**config.mk**
```make
export PLATFORM = asap7
export DESIGN_NAME = corrector_hamming
export DESIGN_NICKNAME = d
export VERILOG_FILES = /design/src/rtl/corrector_hamming.sv
export SDC_FILE = /design/constraint.sdc
export NUM_CORES = 1
export LEC_CHECK = 0
export BUFFER_PORTS_ARGS = -buffer_cell BUFx2_ASAP7_75t_R
export CAP_MARGIN = 0
export CORE_ASPECT_RATIO = 0.9
export CORE_MARGIN = 1.2
export CORE_UTILIZATION = 55
export CORNER = TC
export CTS_CLUSTER_DIAMETER = 20
export CTS_CLUSTER_SIZE = 28
export DETAILED_ROUTE_END_ITERATION = 8
export GPL_ROUTABILITY_DRIVEN = 0
export PLACE_DENSITY = 0.81
export SLEW_MARGIN = 20
export SYNTH_ARGS = -nofsm -noshare
export SYNTH_HDL_FRONTEND = slang
export SYNTH_SLANG_ARGS = --single-unit
export TNS_END_PERCENT = 10
```
**constraint.sdc**
```tcl
# times in ps, capacitances in fF
create_clock -name clk -period 380 [get_ports clk]
set_input_delay 95 -clock clk [delete_from_list [all_inputs] [get_ports clk]]
set_output_delay 95 -clock clk [all_outputs]
set_load 2 [all_outputs]
```
**src/rtl/corrector_hamming.sv**
```systemverilog
// SECDED (8,4) correction stage: classifies each received word from its syndrome,
// repairs single errors, flags double errors and keeps saturating error counters.
module corrector_hamming #(
  parameter int CNT_W = 8
) (
  input  logic             clk,
  input  logic             rst,
  input  logic             in_valid,
  output logic             in_ready,
  input  logic [7:0]       palabra_rx,
  input  logic [3:0]       sindrome,
  input  logic             clr_cnt,
  output logic             out_valid,
  input  logic             out_ready,
  output logic [3:0]       dato,
  output logic [1:0]       tipo_error,
  output logic [2:0]       pos_error,
  output logic [CNT_W-1:0] cnt_simple,
  output logic [CNT_W-1:0] cnt_doble
);

  typedef enum logic [1:0] {
    TIPO_NONE   = 2'b00,
    TIPO_SIMPLE = 2'b01,
    TIPO_DOBLE  = 2'b10
  } tipo_e;

  localparam logic [CNT_W-1:0] CNT_MAX = '1;

  logic             s1Valid_q;
  logic [7:0]       s1Word_q;
  logic [3:0]       s1Synd_q;

  logic             s2Valid_q;
  logic [3:0]       dato_q;
  tipo_e            tipo_q;
  logic [2:0]       pos_q;

  logic [CNT_W-1:0] cntSimple_q, cntSimple_d;
  logic [CNT_W-1:0] cntDoble_q,  cntDoble_d;

  logic             s2Load;
  logic             inAccept;
  logic             outFire;

  logic [2:0]       synd;
  logic             parityErr;
  logic [3:0]       dataRaw;
  logic [3:0]       flipMask;
  logic [3:0]       dato_d;
  tipo_e            tipo_d;
  logic [2:0]       pos_d;

  // Parity bits p0..p2 are already folded into the syndrome upstream.
  logic             unusedParityBits;
  assign unusedParityBits = ^{s1Word_q[3], s1Word_q[1], s1Word_q[0]};

  assign s2Load   = s1Valid_q & (~s2Valid_q | out_ready);
  assign in_ready = ~s1Valid_q | s2Load;
  assign inAccept = in_valid & in_ready;
  assign outFire  = s2Valid_q & out_ready;

  assign synd      = s1Synd_q[2:0];
  assign parityErr = s1Synd_q[3] ^ s1Word_q[7];
  assign dataRaw   = {s1Word_q[6], s1Word_q[5], s1Word_q[4], s1Word_q[2]};

  // A syndrome of k points at word bit k-1; only hits on data bits 6,5,4,2 touch dato.
  always_comb begin
    flipMask = 4'b0000;
    tipo_d   = TIPO_NONE;
    pos_d    = 3'd0;
    if (parityErr) begin
      tipo_d   = TIPO_SIMPLE;
      flipMask = {synd == 3'd7, synd == 3'd6, synd == 3'd5, synd == 3'd3};
      if (synd == 3'd0) begin
        pos_d = 3'd7;
      end else begin
        pos_d = synd - 3'd1;
      end
    end else if (synd != 3'd0) begin
      tipo_d = TIPO_DOBLE;
    end
    dato_d = dataRaw ^ flipMask;
  end

  always_ff @(posedge clk or posedge rst) begin
    if (rst) begin
      s1Valid_q <= 1'b0;
      s1Word_q  <= 8'h00;
      s1Synd_q  <= 4'h0;
    end else begin
      if (inAccept) begin
        s1Word_q <= palabra_rx;
        s1Synd_q <= sindrome;
      end
      if (inAccept) begin
        s1Valid_q <= 1'b1;
      end else if (s2Load) begin
        s1Valid_q <= 1'b0;
      end
    end
  end

  always_ff @(posedge clk or posedge rst) begin
    if (rst) begin
      s2Valid_q <= 1'b0;
      dato_q    <= 4'h0;
      tipo_q    <= TIPO_NONE;
      pos_q     <= 3'd0;
    end else begin
      if (s2Load) begin
        s2Valid_q <= 1'b1;
        dato_q    <= dato_d;
        tipo_q    <= tipo_d;
        pos_q     <= pos_d;
      end else if (outFire) begin
        s2Valid_q <= 1'b0;
      end
    end
  end

  // Clear wins over a same-cycle increment; counts stick at the maximum.
  always_comb begin
    cntSimple_d = cntSimple_q;
    cntDoble_d  = cntDoble_q;
    if (clr_cnt) begin
      cntSimple_d = '0;
      cntDoble_d  = '0;
    end else if (outFire) begin
      if (tipo_q == TIPO_SIMPLE && cntSimple_q != CNT_MAX) begin
        cntSimple_d = cntSimple_q + 1'b1;
      end
      if (tipo_q == TIPO_DOBLE && cntDoble_q != CNT_MAX) begin
        cntDoble_d = cntDoble_q + 1'b1;
      end
    end
  end

  always_ff @(posedge clk or posedge rst) begin
    if (rst) begin
      cntSimple_q <= '0;
      cntDoble_q  <= '0;
    end else begin
      cntSimple_q <= cntSimple_d;
      cntDoble_q  <= cntDoble_d;
    end
  end

  assign out_valid  = s2Valid_q;
  assign dato       = dato_q;
  assign tipo_error = tipo_q;
  assign pos_error  = pos_q;
  assign cnt_simple = cntSimple_q;
  assign cnt_doble  = cntDoble_q;

endmodule

```
# Word level (Yosys, flattened, before mapping)
# Cells that the tools add are included.
[classes]
addsub = 3
n_reduce_logical = 11
muxes = 15
eq_ne = 8
bitwise_logic = 9
[ops]
columns = ["op", "count"]
rows = [
  ["$mux W8", 6],
  ["$add A8 B1 Y8 const B", 2],
  ["$ne A8 B8 Y1 const B", 2],
  ["$reduce_bool A2 Y1", 5],
  ["$eq A3 B3 Y1 const B", 3],
  ["$mux W3", 2],
  ["$mux W1", 4],
  ["$mux W2", 2],
  ["$mux W4", 1],
  ["$reduce_and A2 Y1", 2],
  ["$xor A4 B4 Y4", 1],
  ["$and A1 B1 Y1", 3],
  ["$eq A3 B2 Y1 const B", 1],
  ["$logic_not A3 Y1", 1],
  ["$reduce_bool A3 Y1", 1],
  ["$sub A3 B1 Y3 const B", 1],
  ["$eq A2 B1 Y1 const B", 1],
  ["$eq A2 B2 Y1 const B", 1],
  ["$logic_and A1 B1 Y1", 2],
  ["$not A1 Y1", 2],
  ["$or A1 B1 Y1", 2],
  ["$xor A1 B1 Y1", 1],
]
[word_totals]
word_cells = 55
input_bits = 17
regBits = 39
output_inout_bits = 27

# Depth between registers and ports, before layout
# Gate-level depths: netlist of run 1.
[depth]
depth_word = 6
depth_mapped = 7
mapped_depth_nobuf = 4

# Worst setup path after synthesis of run 1
# No wires, ideal clock.
[synth_path]
path_type = "register to register"
start = "reg cntDoble_q[1] (netlist: cnt_doble[1])"
end = "reg cntDoble_q[6] (netlist: cnt_doble[6])"
setup_time_ps = 8.5
slack_ps = 92.6
required_ps = 371.5
path_buffers = 1
arrival_ps = 278.9
path_stages_with_launch = 6
period_less_slack_ps = 287.4
path_cell_list = "DFFASRHQNx1 OR4x1 OR5x1 BUFx6f OR5x1 OA211x2"
[synth_between]
elab_chain_len = 4
word_cells_on_any_way = 8
cone_classes = "add/sub (1); eq/ne (1); mux (3); reduce/logical (3)"
[synth_lines]
columns = ["item", "line_no", "source"]
rows = [
  ["start: declaration", "40", "logic [CNT_W-1:0] cntDoble_q, cntDoble_d;"],
  ["start signal: assignment", "145", "cntDoble_q <= cntDoble_d;"],
  ["$add A8 B1 Y8 / $ne A8 B8 Y1 (equally long branches)", "134, 133", ""],
  ["$mux W8 / $logic_and A1 B1 Y1 (equally long branches)", "133", "if (tipo_q == TIPO_DOBLE && cntDoble_q != CNT_MAX) begin"],
  ["$mux W8 / $reduce_bool A2 Y1 (equally long branches)", "n/a", ""],
  ["$mux W8 / $reduce_and A2 Y1 (equally long branches)", "n/a", ""],
]
# Several ways; a longest one is shown, not always the timed one. The select of a mux whose other input is x is not followed.
# A chain may end at the register's enable or synchronous reset.

# Worst setup path in the final report of run 1
[layout_path]
start = "reg s2Valid_q (netlist: out_valid)"
end = "out in_ready"
[layout_between]
elab_chain_len = 4
[layout_lines]
columns = ["item", "line_no", "source"]
rows = [
  ["start: declaration", "34", "logic s2Valid_q;"],
  ["start signal: assignment", "106", "s2Valid_q <= 1'b0;"],
  ["start signal: assignment", "112", "s2Valid_q <= 1'b1;"],
  ["start signal: assignment", "117", "s2Valid_q <= 1'b0;"],
  ["$not A1 Y1", "58", "assign s2Load = s1Valid_q & (~s2Valid_q | out_ready);"],
  ["$or A1 B1 Y1", "58", ""],
  ["$and A1 B1 Y1", "58", ""],
  ["$or A1 B1 Y1", "59", "assign in_ready = ~s1Valid_q | s2Load;"],
  ["end: declaration", "9", "output logic in_ready,"],
]
# Every way passes these cells.

==> results of run 1 <==
==> per-stage QoR <==
stage	total power, mW	util, %
floorplan	0.170	-
global placement	0.185	67.7
detailed placement	0.185	67.7
CTS	0.246	69.1
global route	0.254	69.1
finish	0.244	69.1
==> final timing paths <==
| path | startpoint | end | slack (ps) | cells after the start |
|---|---|---|---|---|
| max | out_valid | in_ready | 48 | 2 |
| min | clr_cnt | cnt_simple[7] | 50 | 2 |
| max reg2reg | cnt_doble[1] | cnt_doble[6] | 69 | 4 |
| min reg2reg | pos_error[1] | pos_error[1] | 54 | 1 |
| max in group asynchronous | rst | out_valid | 274 | 3 |
| min in group asynchronous | rst | pos_error[1] | 76 | 3 |
==> layout make-up <==
cell class | count | area (um^2) | share of cell area (%)
timing repair buffer | 41 | 3.00 | 8.93
multi-input combinational | 111 | 11.8 | 35.0
sequential | 36 | 13.6 | 40.6
tie | 36 | 1.57 | 4.68
clock buffer | 8 | 0.685 | 2.04
inverter | 35 | 1.55 | 4.60
tap | 48 | 1.40 | 4.16
==> sequential cells by signal, summed over array words and instances, names as in the netlist <==
| name | count |
|---|---|
| s1Valid_q | 1 |
| dato | 4 |
| pos_error | 3 |
| out_valid | 1 |
| s1Synd_q | 4 |
| tipo_error | 2 |
| s1Word_q | 5 |
| cnt_simple | 8 |
| cnt_doble | 8 |
==> cell usage in the layout, fill, tap and decap left out, types with 2 or more instances in the layout <==
cell type / netlist / final
OA21x2: 11 / 11
AOI21x1: 4 / 4
AND3x1: 8 / 8
TIEHIx1: 1 / 36
NAND2x1: 10 / 10
DFFASRHQNx1: 36 / 36
BUFx2: 6 / 47
OR4x2: 2 / 2
OR3x1: 10 / 10
OAI21x1: 11 / 11
XOR2x2: 5 / 5
OA211x2: 7 / 7
XNOR2x2: 2 / 2
OR5x1: 6 / 6
AO21x1: 9 / 9
NOR2x1: 4 / 4
INVx1: 34 / 34
NOR3x1: 4 / 4
OR4x1: 11 / 11
AND2x2: 4 / 4
==> metal layers <==
layer / GRT usage (%) / wire, um / vias up
M4: 2.88 / 48 / 24
M7: 0 / 0 / -
M2: 14.9 / 186 / 1024
M6: 0 / 0 / 0
M5: 2.41 / 21 / 0
M1: - / - / 762
M3: 10.7 / 205 / 120
==> power by group <==
group | switching, mW | internal, mW | total, mW | leakage [nW]
combinational | 0.0356 | 0.0359 | 0.0715 | 15.2
sequential | 0.0126 | 0.0981 | 0.111 | 5.87
clock | 0.0350 | 0.0273 | 0.0623 | 0.716
==> cell families after synthesis <==
group,after synthesis,share of synthesized area (%)
other cells,1,0.155
compound gates,42,15.8
buf+inv,47,10.0
xor+xnor,7,3.97
simple gates,62,21.8
flops,36,48.2
==> results.yml, run 1 <==
setup_path:
  crit_path_cell_trace: "OR3x1 -> BUFx2"
  critPathLaunchType: "register"
  crit_required_ps: 285
  worstPathArrival_ps: 237
  slowest_delay_ps: 94
  path_buf_inv: 1
  cp_slowest_cell: "DFFASRHQNx1"
  worstPathMaxFanout: 10
  critPathCaptureType: "output pin"
  cp_top_family: "flip-flops"
  path_class: "reg2out"
power_and_ir_drop:
  ir_worst_vdd_mv: 1.92
  p_leak_nw: 21.7
  power.density_nw_per_um2: 7270
sta:
  finalCriticalPeriod_ps: 332
  tns_ps: 0
  setup_viol: 0
  rsz0062_at_grt: "no"
  drv_slew: 0
  worstMarginPinSlew_ps: 122
  max_freq_mhz: 3010
  finClkSkew_ps: 4.68
  hold_violations: 0
  worst_hold_slack_ps: 49.7
  relSlewSlack_pct: 62.0
  fin_ws_ps: 47.7
  post-route-period-util_pct: 87.5
floorplan:
  coreArea_um2: 48.6
  die_y_um: 9.20
  row_count: 24
  initial_core_util_pct: 58.2
  num_io_pins: 44
  floorplan.die_area_um2: 91.7
  die_x_um: 9.96
global_routing:
  grt_overflow_total: 0
  grt_pass1_wl_um: 755
  gr-usage-all-layers_pct: 6.27
  grt_max_degree: 37
  grt_pass1_vias: 1696
clocking:
  cts_buffer_depth: 2
  postCtsResizedCells: 0
  cts.sinks: 36
  h-tree-depth: 2
  cts_tree: "built"
  cts_hold_buffers: 0
  numCtsBuffers: 5
  cts.clk_slew.worst_paths_ps: 32
  cts-root-buf: "BUFx2"
  cts_setup_buffers: 0
  insertion_delay_ps: 51
synthesis:
  synth_area_um2: 28.3
  yosys_warnings: 1
  synthTopCellsByCount: "36 x DFFASRHQNx1, 34 x INVx1, 11 x OA21x2, 11 x OAI21x1, 11 x OR4x1"
  ys_types: 27
  yosysMostFrequentCell: "DFFASRHQNx1"
  synthCells: 195
  synth_seq_cells: 36
  ys_seq_area_share_pct: 48.2
  synth.avg_cell_area_um2: 0.145
  ys_top_cells_by_area: "DFFASRHQNx1 48%, INVx1 5.3%, OAI21x1 4.5%, OA21x2 4.0%, OR4x1 4.0%"
  synth_ff_type: "DFFASRHQNx1"
  yosysTopAreaCell: "DFFASRHQNx1"
  async_reset_ff_share_pct: 100
  synth_top_area_share_pct: 48.2
place:
  dpl-instance-area_um2: 32.9
  dp_hpwl_um: 341
  portBuffers: 40
  dp_cells: 307
  pre_cts_slack_ps: 67.7
job:
  maxCapViolCount: 0
drt:
  dr.pass1.iters: 3
  viasPerCell: 6.13
  ant_nets: 0
  first_iter_violations: 29
  post_drt_wl_per_cell_um: 1.46
  dr_total_vias: 1930
  wl_um: 461
  drc_errors: 0
final_layout:
  num-fill-cells: 286
  stdcell_area_um2: 33.6
  drive_gt1_share_pct: 31.1
  area_growth_pct: 18.9
  num_antenna_cells: 0
  fin_nets: 283
  final-instance-count-excl-fill: 315
min_path:
  hold_path.class: "in2reg"
outcome:
  status: "complete, no violations"
Note: power is estimated with default switching activity, not from simulation.
==> run 2, diff against run 1 <==
--- a/config.mk
+++ b/config.mk
@@ -8,7 +8,6 @@
 export BUFFER_PORTS_ARGS = -buffer_cell BUFx2_ASAP7_75t_R
 export CAP_MARGIN = 0
 export CORE_ASPECT_RATIO = 0.9
-export CORE_MARGIN = 1.2
 export CORE_UTILIZATION = 55
 export CORNER = TC
 export CTS_CLUSTER_DIAMETER = 20
==> run 2 against run 1 <==
Design area about the same; flip-flop and latch count is the same; setup slack lost 2.2 ps; clock power is 4.8% higher; sequential share of layout area about the same; critical path depth unchanged; count of clock-buffer cells in the layout down 1; first-iteration DRC count decreased by 10%; critical endpoint unchanged.
==> results.yml, run 2 (same netlist as run 1, synthesis figures left out) <==
outcome:
  status: "complete, no violations"
sta:
  finClkSkew_ps: 5.68
  post-route-period-util_pct: 88.0
  worstMarginPinSlew_ps: 122
  relSlewSlack_pct: 61.8
  setup_viol: 0
  max_freq_mhz: 2990
  drv_slew: 0
  finalCriticalPeriod_ps: 335
  rsz0062_at_grt: "no"
  tns_ps: 0
  fin_ws_ps: 45.4
  hold_violations: 0
place:
  dp_hpwl_um: 349
  pre_cts_slack_ps: 66.6
  portBuffers: 40
final_layout:
  layout_commonest_cell: "BUFx2"
  num-fill-cells: 291
  fin_nets: 283
  num_antenna_cells: 0
  layout_common_cells: "46 x BUFx2, 36 x DFFASRHQNx1, 36 x TIEHIx1"
  area_growth_pct: 19.0
  drive_gt1_share_pct: 31.1
drt:
  m4_length_um: 56
  viasPerCell: 6.09
  post_drt_wl_per_cell_um: 1.48
  wl_m3_um: 214
  highest_layer: "M5"
  drc_errors: 0
  wl_m2_um: 174
  dr_total_vias: 1919
  first_iter_violations: 26
  ant_nets: 0
  wl_um: 467
  dr.pass1.iters: 2
clocking:
  cts.sinks: 36
  cts_setup_buffers: 0
  cts_buffer_depth: 2
  h-tree-depth: 2
  insertion_delay_ps: 52
  postCtsResizedCells: 0
  numCtsBuffers: 5
  cts-root-buf: "BUFx2"
  cts_tree: "built"
  cts.clk_slew.worst_paths_ps: 36
  cts_hold_buffers: 0
floorplan:
  floorplan.die_area_um2: 84.1
  coreArea_um2: 48.6
  num_io_pins: 44
  die_x_um: 9.56
  die_y_um: 8.80
  initial_core_util_pct: 58.2
  row_count: 24
job:
  maxCapViolCount: 0
setup_path:
  cp_slowest_cell: "DFFASRHQNx1"
  critPathLaunchType: "register"
  path_buf_inv: 1
  slowest_delay_ps: 95
  path_class: "reg2out"
  worstPathArrival_ps: 240
  critPathCaptureType: "output pin"
  cp_top_family: "flip-flops"
  crit_required_ps: 285
  worstPathMaxFanout: 10
  crit_path_cell_trace: "OR3x1 -> BUFx2"
min_path:
  hold_path.class: "in2reg"
global_routing:
  grt_max_degree: 37
  grt_overflow_total: 0
  grt_pass1_vias: 1783
  gr-usage-all-layers_pct: 7.40
  grt_pass1_wl_um: 795
power_and_ir_drop:
  p_leak_nw: 21.8
  ir_worst_vdd_mv: 2.00
  power.density_nw_per_um2: 7370
-- run 2: cell types whose count changed in the layout (fill, tap and decap cells not counted), sizes merged --
cell,change
INV,+1
BUF,-1
-- run 2: area by class of cell --
cell class,instances,area (um^2),area share [%]
clock buffers,7,0.642,1.91
clock inverters,1,0.0729,0.217
inverters,35,1.55,4.59
multi-input cells,111,11.8,35.0
flip-flops and latches,36,13.6,40.6
well taps,48,1.40,4.16
tie cells,36,1.57,4.68
repair buffers,41,3.00,8.93
-- run 2: worst paths after layout --
| kind | from | to | slack, ps | depth (start not counted) |
|---|---|---|---|---|
| min reg2reg | pos_error[1] | pos_error[1] | 55 | 1 |
| min | clr_cnt | cnt_doble[7] | 48 | 2 |
| min in group asynchronous | rst | cnt_doble[1] | 70 | 3 |
| max | out_valid | in_ready | 45 | 2 |
| max in group asynchronous | rst | tipo_error[0] | 270 | 3 |
| max reg2reg | cnt_simple[1] | cnt_simple[6] | 71 | 4 |
-- run 2: layer usage --
metal / vias up / global-route usage, %
M7: - / 0
M2: 1011 / 17.5
M4: 24 / 3.60
M6: 0 / 0
M3: 122 / 12.8
M1: 762 / -
M5: 0 / 2.82
-- run 2: worst reg2reg max path, delay by kind of cell (launching register included) --
family / cells / stage delay [ps]
flip-flops: 1 / 88
AO/OA/AOI/OAI: 1 / 36
AND/OR/NAND/NOR: 3 / 182
-- run 2: power by group --
part           internal, mW  leakage [nW]  switching, mW
sequential           0.0980          5.87         0.0127
combinational        0.0359          15.2         0.0359
clock                0.0280         0.793         0.0373
-- run 2: through the flow --
| step | instance area (um^2) | hold WS, ps | utilization [%] | total power [mW] | cells |
|---|---|---|---|---|---|
| after floorplan | 29.8 | 54.8 | - | 0.170 | 230 |
| after global placement | 32.9 | 57.1 | 67.7 | 0.185 | 307 |
| after detailed placement | 32.9 | 58.1 | 67.7 | 0.186 | 307 |
| after CTS | 33.7 | 46.5 | 69.2 | 0.249 | 315 |
| after global routing | 33.7 | 45.3 | 69.2 | 0.257 | 315 |
| final | 33.7 | 47.6 | 69.2 | 0.248 | 315 |
